<file path="src/rtl/bounce_mover_if.sv">
// Bounce mover control/status bundle: motion controls in, sprite position and status out.
interface bounce_mover_if #(
    parameter int unsigned SPEED_W = 4
);
    logic               enable;
    logic               collision;
    logic               load_speed;
    logic [SPEED_W-1:0] speed_x_in;
    logic [SPEED_W-1:0] speed_y_in;
    logic               x_direction;
    logic               y_direction;
    logic [31:0]        topLeft_x;
    logic [31:0]        topLeft_y;
    logic               bounce;
    logic               recoil_active;

    // Driver side (stimulus / upstream controller)
    modport master (
        output enable, collision, load_speed, speed_x_in, speed_y_in,
        input  x_direction, y_direction, topLeft_x, topLeft_y, bounce, recoil_active
    );

    // Mover side
    modport slave (
        input  enable, collision, load_speed, speed_x_in, speed_y_in,
        output x_direction, y_direction, topLeft_x, topLeft_y, bounce, recoil_active
    );
endinterface

</file>
<file path="src/rtl/bounce_mover.sv">
// Bounce mover: moves a sprite's top-left corner across the screen once per motion
// tick, bouncing off the border walls and recoiling from obstacle collisions.
// Optional build macro BOUNCE_MOVER_WRAP_EN: X axis wraps around instead of bouncing.
module bounce_mover #(
    parameter int unsigned SCREEN_W   = 640,
    parameter int unsigned SCREEN_H   = 480,
    parameter int unsigned OBJ_W      = 64,
    parameter int unsigned OBJ_H      = 64,
    parameter int unsigned BORDER     = 5,
    parameter int unsigned X_INIT     = 320,
    parameter int unsigned Y_INIT     = 240,
    parameter int unsigned TICK_DIV   = 125000,
    parameter int unsigned SPEED_W    = 4,
    parameter int unsigned SPEED_INIT = 1,
    parameter int unsigned COOLDOWN   = 8
) (
    input  logic            clk,
    input  logic            reset,
    bounce_mover_if.slave   bus
);

    localparam int unsigned X_MIN = BORDER;
    localparam int unsigned X_MAX = SCREEN_W - BORDER - OBJ_W;
    localparam int unsigned Y_MIN = BORDER;
    localparam int unsigned Y_MAX = SCREEN_H - BORDER - OBJ_H;
    localparam int unsigned CNT_W = (TICK_DIV > 1) ? $clog2(TICK_DIV) : 1;
    localparam int unsigned CD_W  = (COOLDOWN > 0) ? $clog2(COOLDOWN + 1) : 1;

    localparam logic signed [32:0] X_MIN_S = 33'(X_MIN);
    localparam logic signed [32:0] X_MAX_S = 33'(X_MAX);
    localparam logic signed [32:0] Y_MIN_S = 33'(Y_MIN);
    localparam logic signed [32:0] Y_MAX_S = 33'(Y_MAX);

    typedef enum logic [1:0] {
        MOVE   = 2'd0,
        RECOIL = 2'd1,
        FROZEN = 2'd2
    } state_t;

    state_t             state_q;
    logic [CNT_W-1:0]   cnt_q, cnt_d;
    logic [CD_W-1:0]    cd_q;
    logic [SPEED_W-1:0] spx_q, spy_q;
    logic [31:0]        x_q, x_d, y_q, y_d;
    logic               xdir_q, xdir_d, ydir_q, ydir_d;
    logic               bounce_q, bounce_d;
    logic               recoil_q;

    logic               tick;
    logic               coll_acc;
    logic               xdir_eff, ydir_eff;
    logic               x_hit, y_hit;
    logic signed [32:0] nx, ny;

    // Motion tick prescaler; frozen together with the rest of the mover when disabled
    always_comb begin
        tick  = 1'b0;
        cnt_d = cnt_q;
        if (bus.enable) begin
            if (cnt_q == CNT_W'(TICK_DIV - 1)) begin
                tick  = 1'b1;
                cnt_d = '0;
            end else begin
                cnt_d = cnt_q + CNT_W'(1);
            end
        end
    end

    // Tick counter register
    always_ff @(posedge clk or posedge reset) begin
        if (reset) begin
            cnt_q <= '0;
        end else begin
            cnt_q <= cnt_d;
        end
    end

    // Collision acceptance and effective directions; a FROZEN mover that is being
    // re-enabled behaves as MOVE this cycle so that no tick is lost on resume
    always_comb begin
        coll_acc = bus.enable && bus.collision && (state_q != RECOIL);
        xdir_eff = coll_acc ? ~xdir_q : xdir_q;
        ydir_eff = coll_acc ? ~ydir_q : ydir_q;
    end

    // Candidate positions, 33-bit signed so underflow below zero is visible
    always_comb begin
        nx = xdir_eff ? ($signed({1'b0, x_q}) - $signed(33'(spx_q)))
                      : ($signed({1'b0, x_q}) + $signed(33'(spx_q)));
        ny = ydir_eff ? ($signed({1'b0, y_q}) - $signed(33'(spy_q)))
                      : ($signed({1'b0, y_q}) + $signed(33'(spy_q)));
    end

    // X axis next state: bounce off walls (or wrap), wall clamp wins over inversion
    always_comb begin
        x_d    = x_q;
        xdir_d = xdir_eff;
        x_hit  = 1'b0;
        if (tick && (spx_q != '0)) begin
`ifdef BOUNCE_MOVER_WRAP_EN
            if (nx > X_MAX_S) begin
                x_d = 32'(X_MIN);
            end else if (nx < X_MIN_S) begin
                x_d = 32'(X_MAX);
            end else begin
                x_d = nx[31:0];
            end
`else
            if (nx <= X_MIN_S) begin
                x_d    = 32'(X_MIN);
                xdir_d = 1'b0;
                x_hit  = 1'b1;
            end else if (nx >= X_MAX_S) begin
                x_d    = 32'(X_MAX);
                xdir_d = 1'b1;
                x_hit  = 1'b1;
            end else begin
                x_d = nx[31:0];
            end
`endif
        end
    end

    // Y axis next state: always bounces off walls
    always_comb begin
        y_d    = y_q;
        ydir_d = ydir_eff;
        y_hit  = 1'b0;
        if (tick && (spy_q != '0)) begin
            if (ny <= Y_MIN_S) begin
                y_d    = 32'(Y_MIN);
                ydir_d = 1'b0;
                y_hit  = 1'b1;
            end else if (ny >= Y_MAX_S) begin
                y_d    = 32'(Y_MAX);
                ydir_d = 1'b1;
                y_hit  = 1'b1;
            end else begin
                y_d = ny[31:0];
            end
        end
    end

    // Any wall hit or accepted collision in a cycle collapses into one pulse
    always_comb begin
        bounce_d = x_hit | y_hit | coll_acc;
    end

    // Mode FSM with registered position, direction, speed and status outputs
    always_ff @(posedge clk or posedge reset) begin
        if (reset) begin
            state_q  <= MOVE;
            cd_q     <= '0;
            spx_q    <= SPEED_W'(SPEED_INIT);
            spy_q    <= SPEED_W'(SPEED_INIT);
            x_q      <= 32'(X_INIT);
            y_q      <= 32'(Y_INIT);
            xdir_q   <= 1'b0;
            ydir_q   <= 1'b0;
            bounce_q <= 1'b0;
            recoil_q <= 1'b0;
        end else begin
            x_q      <= x_d;
            y_q      <= y_d;
            xdir_q   <= xdir_d;
            ydir_q   <= ydir_d;
            bounce_q <= bounce_d;
            if (bus.load_speed) begin
                spx_q <= bus.speed_x_in;
                spy_q <= bus.speed_y_in;
            end
            case (state_q)
                MOVE: begin
                    if (!bus.enable) begin
                        state_q <= FROZEN;
                    end else if (coll_acc) begin
                        state_q  <= RECOIL;
                        cd_q     <= CD_W'(COOLDOWN);
                        recoil_q <= 1'b1;
                    end
                end
                RECOIL: begin
                    if (!bus.enable) begin
                        state_q  <= FROZEN;
                        cd_q     <= '0;
                        recoil_q <= 1'b0;
                    end else if (cd_q == '0) begin
                        state_q  <= MOVE;
                        recoil_q <= 1'b0;
                    end else if (tick) begin
                        cd_q <= cd_q - CD_W'(1);
                        if (cd_q == CD_W'(1)) begin
                            state_q  <= MOVE;
                            recoil_q <= 1'b0;
                        end
                    end
                end
                FROZEN: begin
                    cd_q <= '0;
                    if (bus.enable) begin
                        if (coll_acc) begin
                            state_q  <= RECOIL;
                            cd_q     <= CD_W'(COOLDOWN);
                            recoil_q <= 1'b1;
                        end else begin
                            state_q <= MOVE;
                        end
                    end
                end
                default: begin
                    state_q  <= MOVE;
                    cd_q     <= '0;
                    recoil_q <= 1'b0;
                end
            endcase
        end
    end

    // Drive the bus from the output registers
    assign bus.topLeft_x     = x_q;
    assign bus.topLeft_y     = y_q;
    assign bus.x_direction   = xdir_q;
    assign bus.y_direction   = ydir_q;
    assign bus.bounce        = bounce_q;
    assign bus.recoil_active = recoil_q;

endmodule
</file>
<file path="src/flat_wrapper.sv">
// flat-port wrapper written by rule: the top's interface ports become plain ports
module bounce_mover_flat 
#(
    parameter int unsigned SCREEN_W   = 640,
    parameter int unsigned SCREEN_H   = 480,
    parameter int unsigned OBJ_W      = 64,
    parameter int unsigned OBJ_H      = 64,
    parameter int unsigned BORDER     = 5,
    parameter int unsigned X_INIT     = 320,
    parameter int unsigned Y_INIT     = 240,
    parameter int unsigned TICK_DIV   = 125000,
    parameter int unsigned SPEED_W    = 4,
    parameter int unsigned SPEED_INIT = 1,
    parameter int unsigned COOLDOWN   = 8
)
  (clk, reset, bus_enable, bus_collision, bus_load_speed, bus_speed_x_in, bus_speed_y_in, bus_x_direction, bus_y_direction, bus_topLeft_x, bus_topLeft_y, bus_bounce, bus_recoil_active);
  bounce_mover_if #(.SPEED_W(SPEED_W)) bus_i ();
  input  logic clk;
  input  logic reset;
  input wire logic [$bits(bus_i.enable)-1:0] bus_enable;
  input wire logic [$bits(bus_i.collision)-1:0] bus_collision;
  input wire logic [$bits(bus_i.load_speed)-1:0] bus_load_speed;
  input wire logic [$bits(bus_i.speed_x_in)-1:0] bus_speed_x_in;
  input wire logic [$bits(bus_i.speed_y_in)-1:0] bus_speed_y_in;
  output wire logic [$bits(bus_i.x_direction)-1:0] bus_x_direction;
  output wire logic [$bits(bus_i.y_direction)-1:0] bus_y_direction;
  output wire logic [$bits(bus_i.topLeft_x)-1:0] bus_topLeft_x;
  output wire logic [$bits(bus_i.topLeft_y)-1:0] bus_topLeft_y;
  output wire logic [$bits(bus_i.bounce)-1:0] bus_bounce;
  output wire logic [$bits(bus_i.recoil_active)-1:0] bus_recoil_active;
  assign bus_i.enable = bus_enable;
  assign bus_i.collision = bus_collision;
  assign bus_i.load_speed = bus_load_speed;
  assign bus_i.speed_x_in = bus_speed_x_in;
  assign bus_i.speed_y_in = bus_speed_y_in;
  assign bus_x_direction = bus_i.x_direction;
  assign bus_y_direction = bus_i.y_direction;
  assign bus_topLeft_x = bus_i.topLeft_x;
  assign bus_topLeft_y = bus_i.topLeft_y;
  assign bus_bounce = bus_i.bounce;
  assign bus_recoil_active = bus_i.recoil_active;
  bounce_mover #(.SCREEN_W(SCREEN_W), .SCREEN_H(SCREEN_H), .OBJ_W(OBJ_W), .OBJ_H(OBJ_H), .BORDER(BORDER), .X_INIT(X_INIT), .Y_INIT(Y_INIT), .TICK_DIV(TICK_DIV), .SPEED_W(SPEED_W), .SPEED_INIT(SPEED_INIT), .COOLDOWN(COOLDOWN)) u_core (.clk(clk), .reset(reset), .bus(bus_i));
endmodule
</file>
<file path="config.mk">
export PLATFORM = ihp-sg13g2
export DESIGN_NAME = bounce_mover_flat
export DESIGN_NICKNAME = d
export VERILOG_FILES = /design/src/rtl/bounce_mover_if.sv /design/src/rtl/bounce_mover.sv /design/src/flat_wrapper.sv
export SDC_FILE = /design/constraint.sdc
export NUM_CORES = 1
export LEC_CHECK = 0
export ABC_AREA = 1
export BUFFER_PORTS_ARGS = -buffer_cell sg13g2_buf_2
export CELL_PAD_IN_SITES_DETAIL_PLACEMENT = 2
export CELL_PAD_IN_SITES_GLOBAL_PLACEMENT = 2
export CORE_MARGIN = 35
export CORE_UTILIZATION = 32
export CTS_CLUSTER_SIZE = 6
export DETAILED_ROUTE_END_ITERATION = 7
export PLACE_DENSITY_LB_ADDON = 0.1
export SYNTH_ARGS = -nofsm -noshare
export SYNTH_HDL_FRONTEND = slang
export SYNTH_SLANG_ARGS = --single-unit
</file>
<file path="constraint.sdc">
create_clock -name clk -period 2.6 [get_ports clk]
set_clock_uncertainty 0.2 [all_clocks]
set_input_delay 0.13 -clock clk [delete_from_list [all_inputs] [get_ports clk]]
set_output_delay 0.13 -clock clk [all_outputs]
set_load 0.02 [all_outputs]
</file>
==> results of run 1 <==
[what timing repair did]
item | 4_1_cts | 5_1_grt
hold buffers | 8 | 0
setup buffers | 0 | 13
hold endpoints to repair | 8 | 0
resized for setup | 0 | 13
endpoints found under the setup margin | 0 | 20
[final cells by class]
cell class / count / area (um^2) / share of cell area
timing repair buffer: 73 / 684 / 0.0896
clock inverter: 2 / 10.9 / 0.00143
clock buffer: 9 / 212 / 0.0278
inverter: 75 / 412 / 0.0539
sequential: 54 / 2650 / 0.347
tie: 45 / 327 / 0.0428
multi-input combinational: 366 / 3340 / 0.438
[placed cells by master, fill, tap and decap left out]
cell type,Yosys,layout
nand2_1,111,104
inv_1,73,75
nor2_1,57,57
dfrbpq_1,54,53
tielo,1,45
buf_2,0,36
nand3_1,35,35
a21oi_1,31,29
xnor2_1,29,29
buf_1,50,28
o21ai_1,25,25
nand2_2,13,20
nor3_1,14,13
buf_8,1,10
nand4_1,9,9
nor2b_1,11,9
nand2b_1,8,8
dlygate4sd3_1,0,8
xor2_1,6,6
nor4_1,4,4
a21oi_2,1,3
and2_1,3,3
and3_1,2,2
nand3b_1,2,2
inv_2,2,2
nor2b_2,0,2
nor2_2,2,2
nor4_2,1,1
nor3_2,0,1
or2_1,1,1
a22oi_1,1,1
dfrbpq_2,0,1
[routing by layer]
layer | GRT usage | wire [um] | up-vias
Metal2 | 0.116 | 9250 | 1578
Metal5 | 0 | 0 | -
Metal3 | 0.0852 | 8120 | 16
Metal4 | 0 | 112 | 0
Metal1 | - | - | 1835
[power by group]
part | internal [mW] | switching (mW)
Sequential | 1.29 | 0.0650
Combinational | 0.414 | 0.755
Clock | 0.258 | 0.221
Total | 1.96 | 1.04
[per-stage QoR]
stage	std cells	power, mW	worst slack (ns)	hold WS [ns]
after floorplan	591	2.20	0.546	0.00672
after global placement	592	2.43	0.121	0.0666
after detailed placement	592	2.47	0.0603	0.0708
after CTS	611	2.97	0.0243	0.0593
after global routing	624	3.21	-0.0270	0.0737
final	624	3.00	0.165	0.0709
[sequential cells by signal, summed over array words and instances (netlist names)]
register	cells
u_core.bus.recoil_active	1
u_core.state_q	2
u_core.bus.topLeft_y	9
u_core.cd_q	4
u_core.cnt_q	17
u_core.bus.bounce	1
u_core.spy_q	4
u_core.bus.x_direction	1
u_core.bus.y_direction	1
u_core.bus.topLeft_x	10
u_core.spx_q	4
[worst paths after layout]
check | start | end | slack, ns | depth (start not counted)
setup / recovery | u_core.state_q[1] | u_core.bus.topLeft_x[7] | 0.16 | 25
hold / removal | bus_load_speed | u_core.spy_q[0] | 0.07 | 3
setup reg to reg | u_core.state_q[1] | u_core.bus.topLeft_x[7] | 0.16 | 25
hold reg to reg | u_core.state_q[1] | u_core.state_q[1] | 0.08 | 1
max in group asynchronous | reset | u_core.spx_q[0] | 1.45 | 4
min in group asynchronous | reset | u_core.cnt_q[3] | 0.12 | 2
[cell families after synthesis]
group,share of synthesized area
AOI/OAI and AO/OA,0.0791
xor gates and xnor gates,0.0754
buffers and inverters,0.118
DFF,0.392
other,0.00108
and+or+nand+nor,0.334
[worst reg2reg max path, delay by kind of cell, from the launching register on]
kind	cells	stage delay (ns)
XOR/XNOR	1	0.13
buffers and inverters	3	0.21
flip-flops	1	0.18
AND/OR/NAND/NOR	21	1.59
==> metrics.cfg, run 1 <==
[yosys]
synth_area_leader_cell = dfrbpq_1
yosysMostFrequentCell = nand2_1
synth.area.top_cells = dfrbpq_1, nand2_1, xnor2_1
yosysWarnings = 1
synth_commonest_cells = nand2_1, inv_1, nor2_1
ys_types = 27
ys_seq_area_frac = 0.392
synth_seq_cells = 54
syn_area_um2 = 6740
ys.flop_type = dfrbpq_1
avgSynthCellArea_um2 = 12.3
synth_top_area_frac = 0.392
syn_inst = 547

[global_routing]
grt_first_pass_wirelength_mm = 25.9
grt_max_degree = 9
grt_pass1_vias = 3755
gr-usage-all-layers = 0.0495
overflow = 0
antenna_found_initial = 0

[clock_network]
cts_buffer_depth = 2
cts_buffers = 9
htree_num_levels = 3
clkSinkCount = 54
path_clk_slew_ns = 0.03
cts_tree = built
clk_latency_ns = 0.18
cts_root_buf = buf_8

[critical_path]
critPathBufInv = 3
cp_slowest_cell = dfrbpq_1
cp-end-kind = flip-flop
max_stage_delay_ns = 0.18
path_common_cell = nand2_1
cp_max_fo = 6
worst_setup_path_start_kind = flip-flop
cp_top_family = simple AND/OR/NAND/NOR gates
crit_required_ns = 2.46
cp.arrival_ns = 2.30
worst-setup-path-type = reg -> reg

[route]
postRouteAntennaNets = 0
drt-wirelength-per-cell_um = 28.0
drtIter0Drc = 120
viasPerCell = 5.50
dr.pass1.iters = 4
vias = 3429
drc = 0
drt_wl_total_mm = 17.5

[final_layout]
drive_gt1_frac = 0.125
final_nets = 637
area_growth_pct = 13.2
nFillCells = 1448
n_antenna_cell = 0
post-route-util = 0.377
fin_area_um2 = 7640

[placed_design]
place.gp.congestion = 0.546
port_buffers = 35
hpwl_mm = 14.5
dpl_cell_area_um2 = 7120

[timing]
setup_tns_ns = 0
fmax_mhz = 411
drv_fanout = 0
hold_viol_final = 0
layout_min_cycle_time_ns = 2.44
worst_pin_slew_ns = 0.301
slew_headroom = 0.880
fin_crit_sh = 0.937
drv_slew = 0
setup_violations = 0

[power]
irDropWorstVdd_v = 0.00565
p_leak_nw = 800
cellPowerDensity_nw_per_um2 = 393

[floorplanning]
die_area_um2 = 46300
core_um2 = 20300
die-height_um = 215
die_w_um = 215
start_util = 0.333
ios = 81
fp-row-count = 37
n_tap_cell = 0

[flow_run]
maxCapViolCount = 0

[worst_hold_path]
hold_path.class = in -> reg

[outcome]
status = completed

Note: power is estimated with default switching activity, not from simulation.
==> inputs of run 2 (changes only) <==
==> constraint.sdc (replaced) <==
create_clock -name clk -period 2.6 [get_ports clk]
set_clock_uncertainty 0.2 [all_clocks]
set_input_delay 0.78 -clock clk [delete_from_list [all_inputs] [get_ports clk]]
set_output_delay 0.78 -clock clk [all_outputs]
set_load 0.02 [all_outputs]
==> run 2 against run 1 <==
Compared with the run above:
- count of clock-buffer cells in the layout unchanged
- final cell count increased by 14%
- fmax decreased by 18%
- sequential cell count unchanged
- die area unchanged
- sequential power about the same
- core utilization increased by 3.8 points
- the flow now finishes with violations (negative setup slack)
- power increased by 13%
- largest cell class unchanged
- first-iteration DRC count decreased by 23%
- hold slack improved by 0.0088 ns
- setup slack got worse by 0.52 ns
==> metrics.cfg, run 2 (same netlist as run 1, synthesis figures left out) <==
[floorplanning]
die-height_um = 215
n_tap_cell = 0
core_um2 = 20300
ios = 81
die_area_um2 = 46300
start_util = 0.333
fp-row-count = 37
die_w_um = 215

[timing]
setup_tns_ns = -7.06
hold_viol_final = 0
drv_slew = 0
drv_fanout = 0
fmax_mhz = 338
rsz0062_at_grt = yes
timing.final.ws_setup_ns = -0.360
layout_min_cycle_time_ns = 2.96
worst_pin_slew_ns = 0.241
fin_crit_sh = 1.14
slew_headroom = 0.904
setup_violations = 22

[global_routing]
grt_max_degree = 9
gr-usage-all-layers = 0.0531
grt_first_pass_wirelength_mm = 28.2
overflow = 0
grt_pass1_vias = 4226
antenna_found_initial = 0

[clock_network]
cts_buffers = 9
clk_latency_ns = 0.18
cts_root_buf = buf_8
htree_num_levels = 3
path_clk_slew_ns = 0.03
cts_tree = built
clkSinkCount = 54
cts_buffer_depth = 2

[critical_path]
cp_max_fo = 5
worst-setup-path-type = in -> reg
ff2ff_setup_slack_ns = 0.05
r2r_start = u_core.state_q[1]
cp-end-kind = flip-flop
cp_top_family = simple AND/OR/NAND/NOR gates
worst_setup_path_start_kind = input port
cp_slowest_cell = nand4_1
max_stage_delay_ns = 0.17
r2r-end = u_core.bus.y_direction
critPathBufInv = 11
crit_required_ns = 2.46
ff2ff_path_depth = 22
path_common_cell = buf_1
cp.arrival_ns = 2.82

[outcome]
violations = negative setup slack
status = finished, violations left

[route]
drt_wl_total_mm = 18.3
drc = 0
drtIter0Drc = 92
vias = 3671
dr.pass1.iters = 4
viasPerCell = 5.17
drt-wirelength-per-cell_um = 25.8
postRouteAntennaNets = 0

[placed_design]
place.gp.congestion = 0.537
port_buffers = 35
dpl_cell_area_um2 = 7720
hpwl_mm = 15.1

[final_layout]
drive_gt1_frac = 0.166
top_register = u_core.cnt_q
final_nets = 723
final_common_cell = buf_1
largest_reg_flops = 17
n_antenna_cell = 0
post-route-util = 0.414
area_growth_pct = 24.6
nFillCells = 1485
multi_input_area_um2 = 3440
final_cell_mix = buf_1, nand2_1, inv_1
seqCellArea_um2 = 2650
fin_area_um2 = 8400

[power]
irDropWorstVdd_v = 0.00799
design_power_total_mw = 3.40
cellPowerDensity_nw_per_um2 = 404
p_leak_nw = 750

[worst_hold_path]
holdPathEnd = u_core.state_q[1]
hold_path.class = reg -> reg
min_path_cells = 1
min-delay-start = u_core.state_q[1]

[flow_run]
maxCapViolCount = 0

[run 2: cell types whose count changed in the layout (fill, tap and decap cells not counted), sizes merged]
cell         delta
dlygate4sd3     -8
buf            +94
[run 2: worst reg2reg max path: cells and delay by family, from the launching register on]
kind | cells | stage delay [ns]
buffers and inverters | 5 | 0.43
DFF | 1 | 0.18
and+or+nand+nor | 11 | 1.01
AOI/OAI and AO/OA | 4 | 0.41
xor gates and xnor gates | 2 | 0.22
[run 2: layer usage]
layer | routed length [um] | share of wire | GRT usage
Metal2 | 9990 | 0.55 | 0.128
Metal3 | 8150 | 0.45 | 0.0888
Metal4 | 154 | 0.0084 | 0
Metal5 | 0 | 0 | 0
[run 2: through the flow]
step	std cells	hold WS (ns)	setup WS (ns)
3_3_place_gp	665	0.0674	-0.499
4_1_cts	704	0.0818	-0.368
6_report	710	0.0797	-0.360
5_1_grt	710	0.100	-0.549
3_5_place_dp	665	0.0723	-0.631
2_1_floorplan	591	0.0505	-0.103
[run 2: area by class of cell]
cell class	instances	share of cell area
inverter	75	0.0490
sequential	54	0.315
tie	45	0.0389
timing repair buffer	159	0.161
clock inverter	2	0.00130
clock buffer	9	0.0253
multi-input combinational	366	0.410
[run 2: power by group]
part / total [mW] / switching (mW) / internal [mW]
clock network: 0.475 / 0.217 / 0.258
logic: 1.57 / 0.910 / 0.662
registers: 1.35 / 0.0620 / 1.29
[run 2: how the worst max path moves through the flow]
stage             startpoint                 endpoint  slack (ns)  cells past startpoint
2_1_floorplan     bus_enable        u_core.bus.bounce       -0.10                     21
3_3_place_gp   bus_collision  u_core.bus.topLeft_y[3]       -0.50                     22
3_5_place_dp   bus_collision  u_core.bus.topLeft_y[1]       -0.63                     22
4_1_cts           bus_enable   u_core.bus.y_direction       -0.37                     21
5_1_grt           bus_enable  u_core.bus.topLeft_y[3]       -0.55                     23
6_report          bus_enable  u_core.bus.topLeft_x[1]       -0.36                     26
[run 2: repair_timing]
item | CTS | global route
cloned | 0 | 0
resized for setup | 31 | 13
hold buffers | 0 | 0
pin swaps | 36 | 21
setup buffers | 31 | 6
endpoints found under the setup margin | 22 | 22
==> inputs of run 3 (changes only) <==
- PLACE_DENSITY_LB_ADDON: 0.1 -> 0.15
==> run 3 against run 2 <==
Compared with the run above:
- the flow still finishes with violations (negative setup slack)
- die area unchanged
- sequential cell count unchanged
- clock power grew 1%
- sequential power hardly changed
- critical path depth decreased by 1
- final cell count is 1.3% higher
- count of clock-buffer cells in the layout is the same
- wire length is 3.1% higher
- first-iteration DRC count increased by 62%
- design area rose by 1.5%
- register-to-register slack worse by 0.03 ns
- core utilization increased by 0.62 points
- largest cell class unchanged
==> metrics.cfg, run 3 (same netlist as run 1, synthesis figures left out) <==
[final_layout]
largest_reg_flops = 17
top_register = u_core.cnt_q
drive_gt1_frac = 0.192
post-route-util = 0.421
final_nets = 732
final_cell_mix = buf_1, nand2_1, inv_1
final_common_cell = buf_1
area_growth_pct = 26.5
stdcell_count = 719
n_antenna_cell = 0

[route]
postRouteAntennaNets = 0
vias = 3783
drt_wl_total_mm = 18.9
drt-wirelength-per-cell_um = 26.2
drtIter0Drc = 149
dr.pass1.iters = 4
drc = 0
viasPerCell = 5.26

[worst_hold_path]
holdPathEnd = u_core.cnt_q[0]
min-delay-start = u_core.cnt_q[0]
min_path_cells = 1
hold_path.class = reg -> reg

[clock_network]
cts_tree = built
hold_buffers = 0
cts_buffers = 9
clkSinkCount = 54
clk_latency_ns = 0.18
cts_root_buf = buf_8
path_clk_slew_ns = 0.03
htree_num_levels = 3
cts_buffer_depth = 2

[critical_path]
ff2ff_setup_slack_ns = 0.02
cp_slowest_cell = o21ai_1
critPathBufInv = 10
worst-setup-path-type = in -> reg
path_common_cell = buf_1
crit_required_ns = 2.46
cp.arrival_ns = 2.85
cp_top_family = simple AND/OR/NAND/NOR gates
ff2ff_path_depth = 23
cp-end-kind = flip-flop
r2r_start = u_core.state_q[0]
cp_max_fo = 5
r2r-end = u_core.bus.topLeft_y[4]
max_stage_delay_ns = 0.19
worst_setup_path_start_kind = input port

[floorplanning]
die_w_um = 215
die_area_um2 = 46300
n_tap_cell = 0
start_util = 0.333
ios = 81
die-height_um = 215
core_um2 = 20300
fp-row-count = 37

[placed_design]
post-place-cells = 661
hpwl_mm = 15.0
pre_cts_ws_ns = -0.643
port_buffers = 35
place.gp.congestion = 0.542

[flow_run]
maxCapViolCount = 0

[timing]
setup_violations = 22
rsz0062_at_grt = yes
timing.final.ws_setup_ns = -0.394
worst_pin_slew_ns = 0.237
fmax_mhz = 334
layout_min_cycle_time_ns = 2.99
worst_hold_slack_ns = 0.0792
drv_fanout = 0
slew_headroom = 0.905
drv_slew = 0
hold_viol_final = 0
fin_crit_sh = 1.15

[global_routing]
antenna_found_initial = 0
grt_first_pass_wirelength_mm = 28.4
grt_max_degree = 9
overflow = 0
gr-usage-all-layers = 0.0534
grt_pass1_vias = 4173

[outcome]
status = finished, violations left
violations = negative setup slack

[power]
design_power_total_mw = 3.51
p_leak_nw = 750
p_seq_frac = 0.385
cellPowerDensity_nw_per_um2 = 412
switchingPower_mw = 1.27
comb_power_share = 0.478
irDropWorstVdd_v = 0.0160
clkPwrFrac = 0.137
sw_frac_of_total = 0.361
p_int_mw = 2.24

-- run 3: cell count changes in the layout (fill, tap and decap cells not counted), sizes merged --
cell  before  now
buf      168  177
-- run 3: stage by stage --
step	cell area [um^2]	TNS (ns)
after floorplan	7100	-1.06
after global placement	7670	-7.83
after detailed placement	7670	-10.07
after CTS	8330	-5.39
after global routing	8530	-11.43
final	8530	-6.62
-- run 3: worst max path at each step --
stage	startpoint	to	slack, ns	depth (start not counted)
4_1_cts	bus_collision	u_core.bus.topLeft_y[3]	-0.36	20
2_1_floorplan	bus_enable	u_core.bus.bounce	-0.10	21
3_3_place_gp	bus_collision	u_core.bus.topLeft_y[1]	-0.55	20
6_report	bus_collision	u_core.bus.topLeft_y[4]	-0.39	25
5_1_grt	bus_collision	u_core.bus.topLeft_y[4]	-0.61	20
3_5_place_dp	bus_collision	u_core.bus.topLeft_y[3]	-0.64	20
-- run 3: area by class of cell --
| cell class | count | area [um^2] |
|---|---|---|
| Fill cell | 1450 | 11700 |
| Clock buffer | 9 | 212 |
| Timing Repair Buffer | 168 | 1400 |
| Inverter | 75 | 414 |
| Clock inverter | 2 | 10.9 |
| Sequential cell | 54 | 2650 |
| Multi-Input combinational cell | 366 | 3510 |
| Tie cell | 45 | 327 |
-- run 3: worst register-to-register path: cells and delay by family (launching register included) --
kind	cells	stage delay (ns)
buffers and inverters	8	0.62
flip-flops	1	0.22
AO/OA/AOI/OAI	2	0.25
XOR/XNOR	2	0.28
AND/OR/NAND/NOR	11	0.88
-- run 3: power groups by stage --
stage                     Combinational (mW)  Clock [mW]  Sequential [mW]
after floorplan                        0.855           0             1.36
after global placement                  1.30           0             1.36
after detailed placement                1.37           0             1.36
after CTS                               1.57       0.496             1.35
after global routing                    1.88       0.524             1.36
final                                   1.68       0.481             1.35
-- run 3: routing by layer --
| layer | up-vias | GRT usage | routed length, um |
|---|---|---|---|
| Metal5 | - | 0 | 0 |
| Metal4 | 0 | 0.00123 | 203 |
| Metal3 | 28 | 0.0868 | 8350 |
| Metal2 | 1729 | 0.130 | 10300 |
| Metal1 | 2026 | - | - |
-- run 3: what timing repair did --
item                       in CTS  in global routing
cloned                          0                  0
resized for setup              44                 24
pin swaps                      35                 29
setup buffers                  33                 18
setup endpoints to repair      22                 22
